This run uses the IHP SG13G2 PDK with a modified .lib file. The gates' delay, capacitance and power values were changed, so the results differ from those of the original IHP SG13G2. The other PDK files (.lef, .gds, wire RC) are unchanged.

### config.mk
export PLATFORM = ihp-sg13g2
export DESIGN_NAME = flow_tx
export DESIGN_NICKNAME = d
export VERILOG_FILES = /design/src/rtl/flow_pkg.sv /design/src/rtl/flow_tx_wrr_arbiter.sv /design/src/rtl/flow_tx.sv
export SDC_FILE = /design/constraint.sdc
export NUM_CORES = 1
export LEC_CHECK = 0
export ABC_AREA = 1
export BUFFER_PORTS_ARGS = -buffer_cell sg13g2_buf_2
export CORE_ASPECT_RATIO = 1.5
export CORE_MARGIN = 17
export CORE_UTILIZATION = 25
export CTS_CLUSTER_DIAMETER = 40
export CTS_CLUSTER_SIZE = 4
export DETAILED_ROUTE_END_ITERATION = 8
export LIB_FILES = /design/modified/sg13g2_stdcell_typ_1p20V_25C.lib
export PLACE_DENSITY_LB_ADDON = 0.2
export SKIP_LAST_GASP = 1
export SYNTH_ARGS = -nofsm -noshare
export SYNTH_HDL_FRONTEND = slang
export SYNTH_SLANG_ARGS = --single-unit
### constraint.sdc
create_clock -name clk -period 3.1 [get_ports clk]
set_input_delay 0.155 -clock clk [delete_from_list [all_inputs] [get_ports clk]]
set_output_delay 0.155 -clock clk [all_outputs]
set_load 0.01 [all_outputs]
### src/rtl/flow_pkg.sv
// Shared constants and types for the transmit-side flow-control consumer.
package flow_pkg;

    localparam int NUM_VC         = 4;
    localparam int VC_IDX_W       = 2;
    localparam int DEFAULT_WEIGHT = 0;

    // Bit position of each state inside the one-hot state vector
    localparam int S_RESET_IDX  = 0;
    localparam int S_CONFIG_IDX = 1;
    localparam int S_RUN_IDX    = 2;
    localparam int S_ERROR_IDX  = 3;

    typedef enum logic [3:0] {
        ST_RESET  = 4'(1 << S_RESET_IDX),
        ST_CONFIG = 4'(1 << S_CONFIG_IDX),
        ST_RUN    = 4'(1 << S_RUN_IDX),
        ST_ERROR  = 4'(1 << S_ERROR_IDX)
    } state_t;

    // Turns a VC index into a one-hot VC mask
    function automatic logic [NUM_VC-1:0] idx_to_onehot(input logic [VC_IDX_W-1:0] idx);
        return NUM_VC'(1) << idx;
    endfunction

endpackage

### src/rtl/flow_tx_wrr_arbiter.sv
// Weighted round-robin arbiter: owns the turn pointer and the per-turn
// credit counter, and finds the next eligible VC in cyclic order.
module wrr_arbiter
    import flow_pkg::*;
#(
    parameter int WEIGHT_W = 2
) (
    input  logic                       clk,
    input  logic                       rst,
    input  logic                       start,
    input  logic                       advance,
    input  logic [NUM_VC-1:0]          eligible,
    input  logic [NUM_VC*WEIGHT_W-1:0] weights,
    output logic [NUM_VC-1:0]          grant,
    output logic [VC_IDX_W-1:0]        grant_idx,
    output logic                       grant_valid
);

    // Credit must hold weight+1, so it is one bit wider than a weight
    localparam int CRED_W = WEIGHT_W + 1;

    logic [VC_IDX_W-1:0] ptr;
    logic [VC_IDX_W-1:0] ptr_n;
    logic [CRED_W-1:0]   credit;
    logic [CRED_W-1:0]   credit_n;
    logic [CRED_W-1:0]   turn_credit;
    logic [VC_IDX_W-1:0] after_idx;

    // Full credit for one turn of a VC: its weight plus one word
    function automatic logic [CRED_W-1:0] full_credit(
        input logic [NUM_VC*WEIGHT_W-1:0] w,
        input logic [VC_IDX_W-1:0]        idx
    );
        return CRED_W'(w[idx*WEIGHT_W +: WEIGHT_W]) + CRED_W'(1);
    endfunction

    // Cyclic search from the pointer; scanning far-to-near lets the nearest eligible VC win
    always_comb begin
        grant_idx   = ptr;
        grant_valid = 1'b0;
        for (int k = NUM_VC - 1; k >= 0; k--) begin
            if (eligible[2'(ptr + 2'(k))]) begin
                grant_idx   = 2'(ptr + 2'(k));
                grant_valid = 1'b1;
            end
        end
        grant = grant_valid ? idx_to_onehot(grant_idx) : '0;
    end

    // Next pointer/credit after a pop; a skipped-to VC starts a fresh turn and this pop is its first word
    always_comb begin
        turn_credit = (grant_idx == ptr) ? credit : full_credit(weights, grant_idx);
        after_idx   = 2'(grant_idx + 2'd1);
        ptr_n       = grant_idx;
        credit_n    = turn_credit - CRED_W'(1);
        if (turn_credit == CRED_W'(1)) begin
            ptr_n    = after_idx;
            credit_n = full_credit(weights, after_idx);
        end
    end

    // Pointer and credit registers, restarted at VC0 when transmission begins
    always_ff @(posedge clk) begin
        if (!rst) begin
            ptr    <= '0;
            credit <= CRED_W'(1);
        end else if (start) begin
            ptr    <= '0;
            credit <= full_credit(weights, '0);
        end else if (advance && grant_valid) begin
            ptr    <= ptr_n;
            credit <= credit_n;
        end
    end

endmodule

### src/rtl/flow_tx.sv
// Transmit-side flow-control consumer: drains four VC FIFOs into one
// registered stream under WRR arbitration, honouring per-VC pauses.
module flow_tx
    import flow_pkg::*;
#(
    parameter int DATA_W   = 6,
    parameter int WEIGHT_W = 2
) (
    input  logic                       clk,
    input  logic                       rst,
    input  logic                       enb,
    input  logic                       iniciar,
    input  logic                       cfg_load,
    input  logic [NUM_VC*WEIGHT_W-1:0] cfg_weights,
    input  logic [NUM_VC-1:0]          pausa,
    input  logic [NUM_VC-1:0]          continuar,
    input  logic [NUM_VC-1:0]          error_full,
    input  logic                       idle,
    input  logic [NUM_VC-1:0]          vc_empty,
    input  logic [NUM_VC*DATA_W-1:0]   vc_data,
    output logic [NUM_VC-1:0]          vc_pop,
    output logic [DATA_W-1:0]          tx_data,
    output logic [VC_IDX_W-1:0]        tx_vc,
    output logic                       tx_valid,
    output logic                       stalled,
    output logic                       error
);

    state_t                     state;
    state_t                     state_n;
    logic [NUM_VC-1:0]          paused;
    logic [NUM_VC-1:0]          eligible;
    logic [NUM_VC-1:0]          grant;
    logic [VC_IDX_W-1:0]        grant_idx;
    logic                       grant_valid;
    logic [NUM_VC*WEIGHT_W-1:0] weights;
    logic                       pop_en;
    logic                       arb_start;

    assign eligible = ~vc_empty & ~paused;
    assign vc_pop   = pop_en ? grant : '0;

    wrr_arbiter #(
        .WEIGHT_W (WEIGHT_W)
    ) u_arb (
        .clk         (clk),
        .rst         (rst),
        .start       (arb_start),
        .advance     (pop_en),
        .eligible    (eligible),
        .weights     (weights),
        .grant       (grant),
        .grant_idx   (grant_idx),
        .grant_valid (grant_valid)
    );

    // Next state and per-state outputs; an overflow error in RUN wins over any pop
    always_comb begin
        state_n   = state;
        pop_en    = 1'b0;
        arb_start = 1'b0;
        stalled   = 1'b0;
        error     = 1'b0;
        unique case (state)
            ST_RESET: begin
                state_n = ST_CONFIG;
            end
            ST_CONFIG: begin
                if (iniciar) begin
                    state_n   = ST_RUN;
                    arb_start = enb;
                end
            end
            ST_RUN: begin
                stalled = (vc_empty != '1) && !grant_valid;
                if (error_full != '0) begin
                    state_n = ST_ERROR;
                end else begin
                    pop_en = enb && rst;
                end
            end
            ST_ERROR: begin
                error = 1'b1;
            end
            default: begin
                state_n = ST_RESET;
            end
        endcase
    end

    // State register; enb low freezes the FSM
    always_ff @(posedge clk) begin
        if (!rst) begin
            state <= ST_RESET;
        end else if (enb) begin
            state <= state_n;
        end
    end

    // Arbitration weight table, writable only while configuring
    always_ff @(posedge clk) begin
        if (!rst) begin
            weights <= {NUM_VC{WEIGHT_W'(DEFAULT_WEIGHT)}};
        end else if (enb && state == ST_CONFIG && cfg_load) begin
            weights <= cfg_weights;
        end
    end

    // Pause flags: a pause request beats a simultaneous resume or idle release
    always_ff @(posedge clk) begin
        if (!rst) begin
            paused <= '0;
        end else if (enb) begin
            paused <= pausa | (paused & ~(continuar | {NUM_VC{idle}}));
        end
    end

    // Output stage: the popped head word appears one cycle after its pop
    always_ff @(posedge clk) begin
        if (!rst) begin
            tx_valid <= 1'b0;
            tx_data  <= '0;
            tx_vc    <= '0;
        end else if (enb) begin
            tx_valid <= |vc_pop;
            if (|vc_pop) begin
                tx_data <= vc_data[grant_idx*DATA_W +: DATA_W];
                tx_vc   <= grant_idx;
            end
        end else begin
            tx_valid <= 1'b0;
        end
    end

endmodule
### ihp-sg13g2_excerpts/config.mk
# Excerpt of ihp-sg13g2/config.mk
# A value set with ?= is a default, which the design's own settings replace.
export DONT_USE_CELLS += \
sg13g2_lgcp_1 \
sg13g2_sighold \
sg13g2_slgcp_1 \
sg13g2_dfrbp_2
export MIN_ROUTING_LAYER    ?= Metal2
export MAX_ROUTING_LAYER    ?= Metal5
### ihp-sg13g2_excerpts/tech.lef
# Excerpt of ihp-sg13g2/lef/sg13g2_tech.lef
LAYER Metal2
  TYPE ROUTING ;
  DIRECTION VERTICAL ;
  PITCH 0.48 ;
  WIDTH 0.20 ;
END Metal2
LAYER Metal3
  TYPE ROUTING ;
  DIRECTION HORIZONTAL ;
  PITCH 0.42 ;
  WIDTH 0.20 ;
END Metal3
LAYER Metal4
  TYPE ROUTING ;
  DIRECTION VERTICAL ;
  PITCH 0.48 ;
  WIDTH 0.20 ;
END Metal4
LAYER Metal5
  TYPE ROUTING ;
  DIRECTION HORIZONTAL ;
  PITCH 0.42 ;
  WIDTH 0.20 ;
END Metal5
# Excerpt of ihp-sg13g2/lef/sg13g2_stdcell.lef
SITE CoreSite
  CLASS CORE ;
  SIZE 0.48 BY 3.78 ;
END CoreSite
### ihp-sg13g2_excerpts/setRC.tcl
# Excerpt of ihp-sg13g2/setRC.tcl
# Resistance in kohm and capacitance in pF, per um of wire. Final timing uses extracted values instead.
set_layer_rc -layer Metal2 -resistance 2.53519E-03 -capacitance 1.69121E-04
set_layer_rc -layer Metal3 -resistance 1.54329E-03 -capacitance 1.82832E-04
set_layer_rc -layer Metal4 -resistance 6.31424E-04 -capacitance 1.66454E-04
set_layer_rc -layer Metal5 -resistance 6.84051E-04 -capacitance 8.57431E-05
set_wire_rc -signal -resistance 2.07259E-03 -capacitance 1.73072E-04
set_wire_rc -clock -resistance 2.48603E-03 -capacitance 1.44812E-04
### ihp-sg13g2_excerpts/modified/cells.lib
/* Modified .lib (not the original IHP SG13G2 values) */
/* An excerpt, not the whole library; the values are the modified ones that the flow read. It holds,
   for a selection of cell families, the type with the most total area after synthesis of the first
   run. Some cells of the worst setup path after synthesis of the first run are included. Some of
   that path's arcs have their delay table, with only the index points near the path's slews and
   loads. Where several tables fit an arc's edges, the slowest sets its delay; tables that set no
   delay on this path are left out. Further tables are examples, with their first few index points
   only. Everything else is left out. */
/* /design/modified/sg13g2_stdcell_typ_1p20V_25C.lib (modified) */
library (sg13g2_stdcell_typ_1p20V_25C) {
  delay_model : table_lookup;
  capacitive_load_unit (1,pf);
  leakage_power_unit : "1pW";
  time_unit : "1ns";
  voltage_unit : "1V";
  nom_voltage : 1.2;
  power_lut_template (POWER_7x7ds1) {
    variable_1 : input_transition_time;
    variable_2 : total_output_net_capacitance;
  }
  lu_table_template (TIMING_DELAY_7x7ds1) {
    variable_1 : input_net_transition;
    variable_2 : total_output_net_capacitance;
  }
  power_lut_template (passive_POWER_7x1ds1) {
    variable_1 : input_transition_time;
  }
  cell (sg13g2_a21oi_1) {
    area : 9.072;
    cell_leakage_power : 127.069;
    pin (Y) {
      direction : "output";
      function : "!((A1*A2)+B1)";
      internal_power () {
        related_pin : "B1";
        rise_power (POWER_7x7ds1) {
          index_1 ("0.0186, 0.0966, 0.174");
          index_2 ("0.001, 0.0234, 0.039");
          values ( \
            "0.00218273, 0.00261823, 0.00257806", \
            "0.00212488, 0.00237601, 0.00242276", \
            "0.00227476, 0.0023015, 0.00235942" \
          );
        }
      }
    }
    pin (A1) {
      direction : "input";
      capacitance : 0.00201933;
    }
    pin (A2) {
      direction : "input";
      capacitance : 0.00204316;
    }
    pin (B1) {
      direction : "input";
      capacitance : 0.00192845;
    }
  }
  cell (sg13g2_a21oi_2) {
    area : 14.5152;
    pin (Y) {
      direction : "output";
      function : "!((A1*A2)+B1)";
      timing () {
        related_pin : "B1";
        timing_sense : negative_unate;
        timing_type : combinational;
        when : "(A1 * !A2)";
        cell_rise (TIMING_DELAY_7x7ds1) {
          index_1 ("0.0186, 0.0966, 0.174");
          index_2 ("0.001, 0.0468, 0.078");
          values ( \
            "0.0269335, 0.118723, 0.17938", \
            "0.0442564, 0.142331, 0.203145", \
            "0.0543832, 0.165044, 0.226565" \
          );
        }
      }
    }
    pin (A1) {
      direction : "input";
      capacitance : 0.00389474;
    }
    pin (A2) {
      direction : "input";
      capacitance : 0.00407379;
    }
    pin (B1) {
      direction : "input";
      capacitance : 0.00377887;
    }
  }
  cell (sg13g2_and2_1) {
    area : 9.072;
    cell_leakage_power : 162.38;
    pin (X) {
      direction : "output";
      function : "(A*B)";
      timing () {
        related_pin : "A";
        timing_sense : positive_unate;
        timing_type : combinational;
        cell_fall (TIMING_DELAY_7x7ds1) {
          index_1 ("0.0966, 0.174");
          index_2 ("0.001, 0.0234");
          values ( \
            "0.0629563, 0.103074", \
            "0.0775971, 0.118837" \
          );
        }
      }
    }
    pin (A) {
      direction : "input";
      capacitance : 0.00241543;
    }
    pin (B) {
      direction : "input";
      capacitance : 0.00240931;
    }
  }
  cell (sg13g2_buf_16) {
    area : 45.36;
    cell_leakage_power : 2299.75;
    pin (X) {
      direction : "output";
      function : "A";
      timing () {
        related_pin : "A";
        timing_sense : positive_unate;
        timing_type : combinational;
        cell_rise (TIMING_DELAY_7x7ds1) {
          index_1 ("0.0186, 0.0966");
          index_2 ("0.001, 0.3744");
          values ( \
            "0.0509323, 0.118247", \
            "0.0851851, 0.153586" \
          );
        }
      }
    }
    pin (A) {
      direction : "input";
      capacitance : 0.0124464;
    }
  }
  cell (sg13g2_dfrbpq_1) {
    area : 48.9888;
    cell_leakage_power : 566.673;
    pin (Q) {
      direction : "output";
      function : "IQ";
      timing () {
        related_pin : "CLK";
        timing_sense : non_unate;
        timing_type : rising_edge;
        cell_rise (TIMING_DELAY_7x7ds1) {
          index_1 ("0.0186, 0.0966");
          index_2 ("0.001, 0.0234, 0.039");
          values ( \
            "0.162564, 0.230418, 0.275467", \
            "0.201638, 0.27009, 0.315259" \
          );
        }
      }
    }
    pin (CLK) {
      direction : "input";
      capacitance : 0.00282507;
      internal_power () {
        rise_power (passive_POWER_7x1ds1) {
          index_1 ("0.0186, 0.0966, 0.174");
          values ( \
            "0.0121515, 0.0117266, 0.0117556" \
          );
        }
      }
    }
    pin (D) {
      direction : "input";
      capacitance : 0.00144801;
    }
    pin (RESET_B) {
      direction : "input";
      capacitance : 0.00518839;
    }
    ff (IQ,IQN) {
      clear : "RESET_B'";
      clocked_on : "CLK";
      next_state : "D";
    }
  }
  cell (sg13g2_inv_1) {
    area : 5.4432;
    cell_leakage_power : 136.087;
    pin (Y) {
      direction : "output";
      function : "!(A)";
      internal_power () {
        related_pin : "A";
        rise_power (POWER_7x7ds1) {
          index_1 ("0.0186, 0.0966");
          index_2 ("0.001, 0.0234");
          values ( \
            "0.00144245, 0.0018549", \
            "0.00144202, 0.00162531" \
          );
        }
      }
    }
    pin (A) {
      direction : "input";
      capacitance : 0.00237998;
    }
  }
  cell (sg13g2_inv_4) {
    area : 10.8864;
    pin (Y) {
      direction : "output";
      function : "!(A)";
      timing () {
        related_pin : "A";
        timing_sense : negative_unate;
        timing_type : combinational;
        cell_fall (TIMING_DELAY_7x7ds1) {
          index_1 ("0.0186, 0.0966, 0.174");
          index_2 ("0.001, 0.0936, 0.156");
          values ( \
            "0.0117105, 0.0519223, 0.076999", \
            "0.0230258, 0.0847274, 0.112008", \
            "0.0287524, 0.109171, 0.141384" \
          );
        }
      }
    }
    pin (A) {
      direction : "input";
      capacitance : 0.00931351;
    }
  }
  cell (sg13g2_nand2_1) {
    area : 7.2576;
    cell_leakage_power : 155.992;
    pin (Y) {
      direction : "output";
      function : "!(A*B)";
    }
    pin (A) {
      direction : "input";
      capacitance : 0.00199129;
    }
    pin (B) {
      direction : "input";
      capacitance : 0.0020549;
    }
  }
  cell (sg13g2_nand4_1) {
    area : 10.8864;
    pin (Y) {
      direction : "output";
      function : "!(A*B*C*D)";
      timing () {
        related_pin : "C";
        timing_sense : negative_unate;
        timing_type : combinational;
        cell_fall (TIMING_DELAY_7x7ds1) {
          index_1 ("0.0186, 0.0966");
          index_2 ("0.001, 0.0234, 0.039");
          values ( \
            "0.0839411, 0.272541, 0.402398", \
            "0.11113, 0.304328, 0.434628" \
          );
        }
      }
    }
    pin (A) {
      direction : "input";
      capacitance : 0.00198101;
    }
    pin (B) {
      direction : "input";
      capacitance : 0.00207713;
    }
    pin (C) {
      direction : "input";
      capacitance : 0.00209006;
    }
    pin (D) {
      direction : "input";
      capacitance : 0.00206954;
    }
  }
  cell (sg13g2_nor2_1) {
    area : 7.2576;
    cell_leakage_power : 85.4112;
    pin (Y) {
      direction : "output";
      function : "!(A+B)";
      timing () {
        related_pin : "B";
        timing_sense : negative_unate;
        timing_type : combinational;
        cell_fall (TIMING_DELAY_7x7ds1) {
          index_1 ("0.0966, 0.174, 0.3294, 0.6408");
          index_2 ("0.001, 0.0234");
          values ( \
            "0.0518358, 0.143737", \
            "0.0654523, 0.184988", \
            "0.082643, 0.246671", \
            "0.104788, 0.336942" \
          );
        }
      }
    }
    pin (A) {
      direction : "input";
      capacitance : 0.00218929;
    }
    pin (B) {
      direction : "input";
      capacitance : 0.00210172;
    }
  }
  cell (sg13g2_o21ai_1) {
    area : 9.072;
    cell_leakage_power : 141.837;
    pin (Y) {
      direction : "output";
      function : "!((A1+A2)*B1)";
      timing () {
        related_pin : "A2";
        timing_sense : negative_unate;
        timing_type : combinational;
        cell_rise (TIMING_DELAY_7x7ds1) {
          index_1 ("0.0186, 0.0966");
          index_2 ("0.001, 0.0234");
          values ( \
            "0.064917, 0.240164", \
            "0.0975661, 0.279711" \
          );
        }
      }
    }
    pin (A1) {
      direction : "input";
      capacitance : 0.0028321;
    }
    pin (A2) {
      direction : "input";
      capacitance : 0.0028061;
    }
    pin (B1) {
      direction : "input";
      capacitance : 0.00269609;
    }
  }
  cell (sg13g2_tiehi) {
    area : 7.2576;
    cell_leakage_power : 103.938;
    pin (L_HI) {
      direction : "output";
      function : "1";
    }
  }
  cell (sg13g2_xnor2_1) {
    area : 14.5152;
    cell_leakage_power : 257.092;
    pin (Y) {
      direction : "output";
      function : "!(A^B)";
    }
    pin (A) {
      direction : "input";
      capacitance : 0.00517205;
    }
    pin (B) {
      direction : "input";
      capacitance : 0.00468125;
    }
  }
  cell (sg13g2_xor2_1) {
    area : 14.5152;
    pin (X) {
      direction : "output";
      function : "(A^B)";
      timing () {
        related_pin : "A";
        timing_sense : positive_unate;
        timing_type : combinational;
        when : "!B";
        cell_rise (TIMING_DELAY_7x7ds1) {
          index_1 ("0.0186, 0.0966");
          index_2 ("0.001, 0.0234");
          values ( \
            "0.0675253, 0.193302", \
            "0.10218, 0.227319" \
          );
        }
      }
    }
    pin (A) {
      direction : "input";
      capacitance : 0.00528565;
    }
    pin (B) {
      direction : "input";
      capacitance : 0.00472476;
    }
  }
}
(results with the modified .lib)
# Use of the excerpt's cells after synthesis of the first run
# synth_cell_usage
lib_cell	n	total_area_um2
dfrbpq_1	30	1469.7
a21oi_1	52	471.7
inv_1	67	364.7
nor2_1	45	326.6
nand2_1	21	152.4
a21oi_2	8	116.1
and2_1	11	99.8
buf_16	1	45.4
nand4_1	4	43.5
o21ai_1	3	27.2
inv_4	2	21.8
xnor2_1	1	14.5
xor2_1	1	14.5
tiehi	1	7.3
types not in the excerpt (14)	62	681.7
all cells	309	3856.9

# Worst setup path after synthesis of the first run, arc by arc
# No wires, ideal clock.
# synth_launch
path_type	reg-to-reg
launch_clk_at_ns	0.0000
# synth_path_arcs
lib_cell	arc	edges	in_slew_ns	fanout	load_pF	arc_delay_ns
dfrbpq_1	CLK->Q	rise->rise	0.0000	1	0.0127	0.1885
buf_16	A->X	rise->rise	0.0644	9	0.0312	0.0765
xor2_1	A->X	rise->rise	0.0217	4	0.0086	0.1116
nand2_1	B->Y	rise->fall	0.0929	1	0.0020	0.0668
nand2_1	A->Y	fall->rise	0.0345	1	0.0039	0.0379
a21oi_2	B1->Y	rise->fall	0.0340	2	0.0057	0.0200
a21oi_2	B1->Y	fall->rise	0.0262	6	0.0236	0.0742
inv_4	A->Y	rise->fall	0.0827	4	0.0122	0.0280
o21ai_1	A2->Y	fall->rise	0.0189	6	0.0130	0.1592
nor2_1	B->Y	rise->fall	0.1827	1	0.0019	0.0712
a21oi_1	B1->Y	fall->rise	0.0505	3	0.0068	0.0607
nand4_1	C->Y	rise->fall	0.0596	3	0.0072	0.1508
and2_1	A->X	fall->fall	0.1265	1	0.0023	0.0710
inv_1	A->Y	fall->rise	0.0157	1	0.0025	0.0173
and2_1	B->X	rise->rise	0.0128	1	0.0014	0.0489
# synth_path_end
arrival_ns	1.1828
t_required_ns	2.9815
path_slack_ns	1.7988

(results with the modified .lib)
==> flow_metrics.tcl, run 1 <==
set metrics [dict create \
    number_of_global_route_vias_before_repair 2260 \
    fp.dieW_um 135 \
    post_cts_resized 0 \
    synth.top_cells.by_area "sg13g2_dfrbpq_1, sg13g2_a21oi_1, sg13g2_inv_1, sg13g2_nor2_1, sg13g2_nand2_1" \
    grt_antenna_before_repair 0 \
    vdd_drop_max_mv 1.82 \
    slew-limit-headroom_pct 88.2 \
    post-synth-top-area-fraction_pct 38.1 \
    power_frac_comb_pct 9.4 \
    dpl.hpwl_um 7780 \
    place_congestion 0.464 \
    layout.filler_cells 1042 \
    netlist_instances 309 \
    synth_warn 1 \
    crit_buf_inv 5 \
    routed_wirelength_um 9260 \
    fin_tns_setup_ns 0 \
    first_pass_grt_wire_length_um 14300 \
    swShare_pct 16.3 \
    worstPathRequired_ns 3.12 \
    fin_util_pct 33.3 \
    dr_total_vias 2287 \
    number_of_buffers_inserted_by_port_buffering 68 \
    timing.max_cap.violations 0 \
    tritoncts_clock_tree "built" \
    tightest_slew_ns 0.296 \
    max_freq_mhz 589 \
    clk-insertion-delay-late_ns 0.14 \
    route.detailed.vias_per_inst 5.38 \
    synth.distinct_cells 28 \
    wl_per_cell_um 21.8 \
    maximum_buffer_depth_of_the_clock_tree 2 \
    timing.final.crit_period_ns 1.70 \
    yosysTopAreaCell "sg13g2_dfrbpq_1" \
    route.antenna.remaining_nets 0 \
    cellInternalPower_mw 0.854 \
    fin_nets 479 \
    timing_max_transition_violations_final 0 \
    die_h_um 186 \
    power_share_of_the_sequential_group_pct 57.7 \
    cts-hold-fix-buffers 0 \
    initial_utilization_pct 26.0 \
    syn-cell-area_um2 3860 \
    grt_max_degree 9 \
    clk_slew_on_worst_s_h_paths_ns 0.02 \
    remaining_drc_errors 0 \
    cts.root.buffer_cell "sg13g2_buf_8" \
    cts_sinks 30 \
    finalHoldViolCount 0 \
    row_count 39 \
    cp-start-kind "register" \
    max_fo_critical_path 8 \
    detail_route.first_pass.iterations 4 \
    power_per_cell_area_nw_per_um2 206 \
    p_clk_share_pct 32.9 \
    finalWorstSetupSlack_ns 1.40 \
    syn-mean-instance-area_um2 12.5 \
    cts_htree_levels 3 \
    core_area_um2 14900 \
    status "finished clean" \
    drt-initial-drc-count 129 \
    ys_ff_latch 30 \
    fraction_of_final_layout_cells_with_drive_strength_greater_than_1_pct 21.9 \
    timing.final.crit_share_pct 54.7 \
    crit_type "register to register" \
    timing.critical_path.slowest_cell_delay_ns 0.19 \
    finClkSkew_ns 0.00199 \
    dpl_worst_slack_ns 1.43 \
    power.net_switching_mw 0.166 \
    io-pin-count 69 \
    n_antenna_cell 0 \
    floorplan.tapcells 0 \
    drv_fanout 0 \
    setup_violations 0 \
    timing.critical_path.slowest_stage_cell "sg13g2_dfrbpq_1" \
    end_kind "register" \
    arrival_ns 1.72 \
    gr-usage-all-layers_pct 5.21 \
    critical_path.cell_chain "buf_1 > xor2_1 > a21oi_1 > a21oi_1 > nand2_2 > nand3_1 > a21oi_2 > buf_1 > a22oi_1 > nand2_1 > inv_1 > a21oi_1 > inv_1 > nand4_1 > and2_1 > inv_1 > and2_1" \
    die_area_um2 25200 \
    unrepaired_setup_endpoints_after_global_routing "no" \
    grt_remaining_overflow 0 \
    area_growth_pct 28.2 \
    timing.critical_path.max_delay_family "simple AND/OR/NAND/NOR gates" \
    cts_buffers 9 \
    post-cts-setup-buffers 0 \
    p_leak_nw 1110 \
    r2r_slack_ns 1.40 \
    ys_seq_area_share_pct 38.1 \
    min_path_type "primary input to register" \
    ys_dominant_reg_cell "sg13g2_dfrbpq_1" \
]
-- synthesized netlist by cell type (2+ instances only) --
cell / n
sg13g2_a21oi_2: 8
sg13g2_nor2_1: 45
sg13g2_nor3_1: 13
sg13g2_a22oi_1: 14
sg13g2_dfrbpq_1: 30
sg13g2_nand2b_1: 4
sg13g2_nor4_2: 2
sg13g2_inv_4: 2
sg13g2_and2_1: 11
sg13g2_buf_1: 6
sg13g2_nor4_1: 3
sg13g2_inv_1: 67
sg13g2_nand3_1: 3
sg13g2_a221oi_1: 10
sg13g2_and3_1: 2
sg13g2_nand4_1: 4
sg13g2_nand2_1: 21
sg13g2_a21oi_1: 52
sg13g2_o21ai_1: 3
-- cell families (layout without fill, tap and decap cells) --
group	count (synthesis)	in the layout	synth area share, %
other	1	30	0.188
buffers and inverters	76	163	12.3
flip-flops	30	30	38.1
XOR/XNOR	2	2	0.753
AO/OA/AOI/OAI	88	88	24.0
AND/OR/NAND/NOR	112	112	24.7
-- cell usage in the layout, fill, tap and decap left out, types with 2 or more instances in the layout --
cell type,Yosys,final
sg13g2_a21oi_1,52,52
sg13g2_a21oi_2,8,8
sg13g2_a221oi_1,10,10
sg13g2_a22oi_1,14,14
sg13g2_and2_1,11,11
sg13g2_and3_1,2,2
sg13g2_buf_1,6,15
sg13g2_buf_2,0,68
sg13g2_buf_4,0,2
sg13g2_buf_8,0,9
sg13g2_dfrbpq_1,30,30
sg13g2_inv_1,67,67
sg13g2_inv_4,2,2
sg13g2_nand2_1,21,21
sg13g2_nand2b_1,4,4
sg13g2_nand3_1,3,3
sg13g2_nand4_1,4,4
sg13g2_nor2_1,45,45
sg13g2_nor3_1,13,13
sg13g2_nor4_1,3,3
sg13g2_nor4_2,2,2
sg13g2_o21ai_1,3,3
sg13g2_tiehi,1,30
-- through the flow --
stage	instance area, um^2	instances	total power, mW	hold WS, ns
4_1_cts	4950	425	1.03	0.159
5_1_grt	4950	425	1.07	0.162
6_report	4950	425	1.02	0.170
2_1_floorplan	4070	338	0.647	0.251
3_5_place_dp	4700	414	0.689	0.269
3_3_place_gp	4700	414	0.688	0.268
-- state kept, by name (all words and copies together) (netlist names) --
name	count
tx_data	6
u_arb.credit	3
tx_vc	2
paused	4
weights	8
tx_valid	1
state	4
u_arb.ptr	2
-- final cells by class --
cell class	count	area [um^2]	area share, %
tie cells	30	218	4.40
inverters	69	386	7.81
flip-flops and latches	30	1470	29.7
clock buffers	11	241	4.88
repair buffers	83	726	14.7
multi-input cells	202	1910	38.5
-- path summary, 6_finish.rpt --
| kind | start | end | cells past startpoint |
|---|---|---|---|
| worst max-delay path | u_arb.ptr[0] | u_arb.ptr[1] | 17 |
| worst min-delay path | cfg_weights[0] | weights[0] | 3 |
| worst max register to register | u_arb.ptr[0] | u_arb.ptr[1] | 17 |
| worst min register to register | tx_data[3] | tx_data[3] | 2 |
-- worst register-to-register path: stages, from the launching register on --
cell and delay, ns:
sg13g2_dfrbpq_1 0.19, sg13g2_buf_1 0.14, sg13g2_xor2_1 0.18, sg13g2_a21oi_1 0.05, sg13g2_a21oi_1 0.05, sg13g2_nand2_2 0.07
sg13g2_nand3_1 0.08, sg13g2_a21oi_2 0.06, sg13g2_buf_1 0.13, sg13g2_a22oi_1 0.08, sg13g2_nand2_1 0.08, sg13g2_inv_1 0.03
sg13g2_a21oi_1 0.06, sg13g2_inv_1 0.05, sg13g2_nand4_1 0.19, sg13g2_and2_1 0.08, sg13g2_inv_1 0.02, sg13g2_and2_1 0.05
-- per-layer routing --
layer | vias up | GRT usage, % | wire (um)
Metal2 | 990 | 15.8 | 5890
Metal3 | 45 | 6.15 | 3050
Metal1 | 1252 | - | -
Metal5 | - | 0 | 0
Metal4 | 0 | 0 | 326
-- power by group through the flow --
stage	sequential [mW]	clock [mW]	combinational (mW)
5_1_grt	0.590	0.365	0.111
2_1_floorplan	0.592	0	0.0544
6_report	0.589	0.336	0.0962
3_5_place_dp	0.593	0	0.0954
4_1_cts	0.589	0.346	0.0960
3_3_place_gp	0.593	0	0.0947
Note: power is estimated with default switching activity, not from simulation.
==> run 2: changes to the inputs <==
--- a/config.mk
+++ b/config.mk
@@ -5,7 +5,7 @@
 export SDC_FILE = /design/constraint.sdc
 export NUM_CORES = 1
 export LEC_CHECK = 0
-export ABC_AREA = 1
+export ABC_AREA = 0
 export BUFFER_PORTS_ARGS = -buffer_cell sg13g2_buf_2
 export CORE_ASPECT_RATIO = 1.5
 export CORE_MARGIN = 17
==> constraint.sdc (replaced) <==
create_clock -name clk -period 1.5 [get_ports clk]
set_input_delay 0.075 -clock clk [delete_from_list [all_inputs] [get_ports clk]]
set_output_delay 0.075 -clock clk [all_outputs]
set_load 0.01 [all_outputs]
(results with the modified .lib)
==> run 2 against run 1 <==
Against the previous run: clock skew increased by 0.0036 ns; clock power increased by 110%; first-iteration DRC count increased by 22%; fmax up 21%; clock-buffer cell count is the same; utilization shrank 0.45 points; sequential power grew 110%; synthesized cell count up 1.3%; die area grew 14%; largest power group unchanged; critical path depth fell by 7; non-clock buffer count increased by 37; largest cell class unchanged.
==> flow_metrics.tcl, run 2 <==
set metrics [dict create \
    fp.dieW_um 144 \
    gr-usage-metal3_pct 8.58 \
    clk-insertion-delay-late_ns 0.14 \
    worst_hold_path_cells 3 \
    timing.max_cap.violations 0 \
    synth.distinct_cells 35 \
    cts_sinks 30 \
    timing.final.crit_period_ns 1.40 \
    synth_comb_area_leader "simple AND/OR/NAND/NOR gates" \
    clk_slew_on_worst_s_h_paths_ns 0.02 \
    first_pass_grt_wire_length_um 18700 \
    fraction_of_final_layout_cells_with_drive_strength_greater_than_1_pct 24.1 \
    cts.root.buffer_cell "sg13g2_buf_8" \
    combined_area_of_the_multi_input_logic_cells_um2 2820 \
    n_antenna_cell 0 \
    grt_antenna_before_repair 0 \
    wl_per_cell_um 26.8 \
    yosysTopAreaCell "sg13g2_dfrbpq_1" \
    number_of_buffers_inserted_by_port_buffering 68 \
    setup_violations 0 \
    post-synth-top-area-fraction_pct 32.4 \
    crit_type "register to register" \
    p_leak_nw 1350 \
    detail_route.first_pass.iterations 4 \
    max_freq_mhz 712 \
    timing.final.crit_share_pct 93.6 \
    maximum_buffer_depth_of_the_clock_tree 2 \
    synth.top_cells.by_area "sg13g2_dfrbpq_1, sg13g2_mux4_1, sg13g2_a21oi_1, sg13g2_mux2_1, sg13g2_o21ai_1" \
    min_path_type "primary input to register" \
    finalWorstSetupSlack_ns 0.0963 \
    grt_remaining_overflow 0 \
    drv_fanout 0 \
    synth.area.mux_share_pct 13.6 \
    io-pin-count 69 \
    synth_warn 1 \
    worstRegToRegCells 10 \
    max_fo_critical_path 8 \
    arrival_ns 1.43 \
    global_route.usage.metal2_pct 15.5 \
    finClkSkew_ns 0.00561 \
    core_area_um2 17800 \
    syn-cell-area_um2 4530 \
    drt-initial-drc-count 158 \
    area_growth_pct 28.8 \
    max_flop_register "weights" \
    dpl_worst_slack_ns 0.0302 \
    finalHoldViolCount 0 \
    grt_util_metal4_pct 0.0787 \
    ys_seq_area_share_pct 32.4 \
    ys_ff_latch 30 \
    remaining_drc_errors 0 \
    most_frequent_standard_cell_in_the_layout_excluding_fill_and_tap_cells "sg13g2_buf_2" \
    synth-compound-area-share_pct 18.3 \
    number_of_global_route_vias_before_repair 2818 \
    routed_wirelength_um 12100 \
    syn-mean-instance-area_um2 14.5 \
    place_congestion 0.517 \
    layout_common_cells "sg13g2_buf_2, sg13g2_buf_1, sg13g2_tiehi" \
    ff_latch_area_um2 1470 \
    ys_dominant_reg_cell "sg13g2_dfrbpq_1" \
    route.detailed.vias_per_inst 6.01 \
    cts_htree_levels 3 \
    layout_top_registers "weights (8), tx_data (6)" \
    fin_nets 503 \
    synthMostInstantiatedCell "sg13g2_nand2_1" \
    grt_max_degree 9 \
    timing_max_transition_violations_final 0 \
    xor_xnor_fraction_of_synth_area_pct 0.960 \
    yosys.area_share.simple_pct 28.2 \
    fin_util_pct 32.8 \
    route.antenna.remaining_nets 0 \
    netlist_instances 313 \
    worstPathRequired_ns 1.52 \
    vdd_drop_max_mv 8.88 \
    cp-start-kind "register" \
    end_kind "register" \
    dpl.hpwl_um 9770 \
    row_count 43 \
    tritoncts_clock_tree "built" \
    power_per_cell_area_nw_per_um2 376 \
    gr-usage-all-layers_pct 5.87 \
    slew-limit-headroom_pct 92.7 \
    cts_buffers 9 \
    die_area_um2 28600 \
    layout.filler_cells 1207 \
    synth.cells.most_frequent "sg13g2_nand2_1, sg13g2_dfrbpq_1, sg13g2_a21oi_1" \
    initial_utilization_pct 25.5 \
    die_h_um 199 \
    status "finished clean" \
    largest_reg_flops 8 \
    tightest_slew_ns 0.183 \
    grt_busiest_layer "Metal2" \
    dr_total_vias 2699 \
    floorplan.tapcells 0 \
]
[run 2: timing repair]
item | in CTS | in global routing
resized for setup | 2 | 12
hold buffers | 0 | 0
endpoints found under the setup margin | 2 | 12
pin swaps | 0 | 7
setup buffers | 0 | 9
[run 2: final timing paths]
check                  start               to  slack (ns)
setup / recovery   paused[0]  u_arb.credit[0]         0.1
hold / removal      pausa[2]        paused[2]        0.10
setup reg to reg   paused[0]  u_arb.credit[0]         0.1
hold reg to reg   tx_data[4]       tx_data[4]        0.27
[run 2: per-layer routing]
metal	routed length [um]	share of wire (%)
Metal2	6460	54
Metal3	5030	42
Metal4	563	4.7
Metal5	0	0
[run 2: layout make-up]
class,count,share of cell area [%]
timing repair buffer,120,17.3
inverter,15,1.40
tie,30,3.73
multi-input combinational,243,48.2
sequential,30,25.2
clock buffer,11,4.13
[run 2: report_power, final]
| part | total, mW | switching (mW) | internal [mW] |
|---|---|---|---|
| clock | 0.700 | 0.231 | 0.468 |
| sequential | 1.21 | 0.00871 | 1.21 |
| combinational | 0.279 | 0.143 | 0.136 |
| total | 2.19 | 0.383 | 1.81 |
[run 2: kinds of logic (layout without fill, tap and decap cells)]
group | Yosys count | count (layout)
other | 1 | 30
AO/OA/AOI/OAI | 81 | 81
AND/OR/NAND/NOR | 136 | 136
buffers and inverters | 39 | 146
XOR/XNOR | 3 | 3
flip-flops | 30 | 30
multiplexers | 23 | 23
[run 2: metrics by stage]
stage	cells	power [mW]	instance area (um^2)	setup TNS [ns]	hold slack, ns
finish	449	2.19	5840	0	0.105
global route	449	2.29	5840	-0.0294	0.110
CTS	440	2.21	5720	0	0.0953
detailed placement	429	1.48	5470	0	0.251
global placement	429	1.48	5470	0	0.252
floorplan	342	1.38	4740	0	0.187
[run 2: worst max-delay path, stage by stage (launching register included)]
cell	delay (ns)
sg13g2_dfrbpq_2	0.20
sg13g2_or2_2	0.18
sg13g2_o21ai_1	0.13
sg13g2_or3_1	0.13
sg13g2_nand2_2	0.06
sg13g2_nor4_2	0.16
sg13g2_buf_2	0.11
sg13g2_buf_1	0.06
sg13g2_a22oi_1	0.06
sg13g2_mux2_1	0.11
sg13g2_a21o_1	0.07
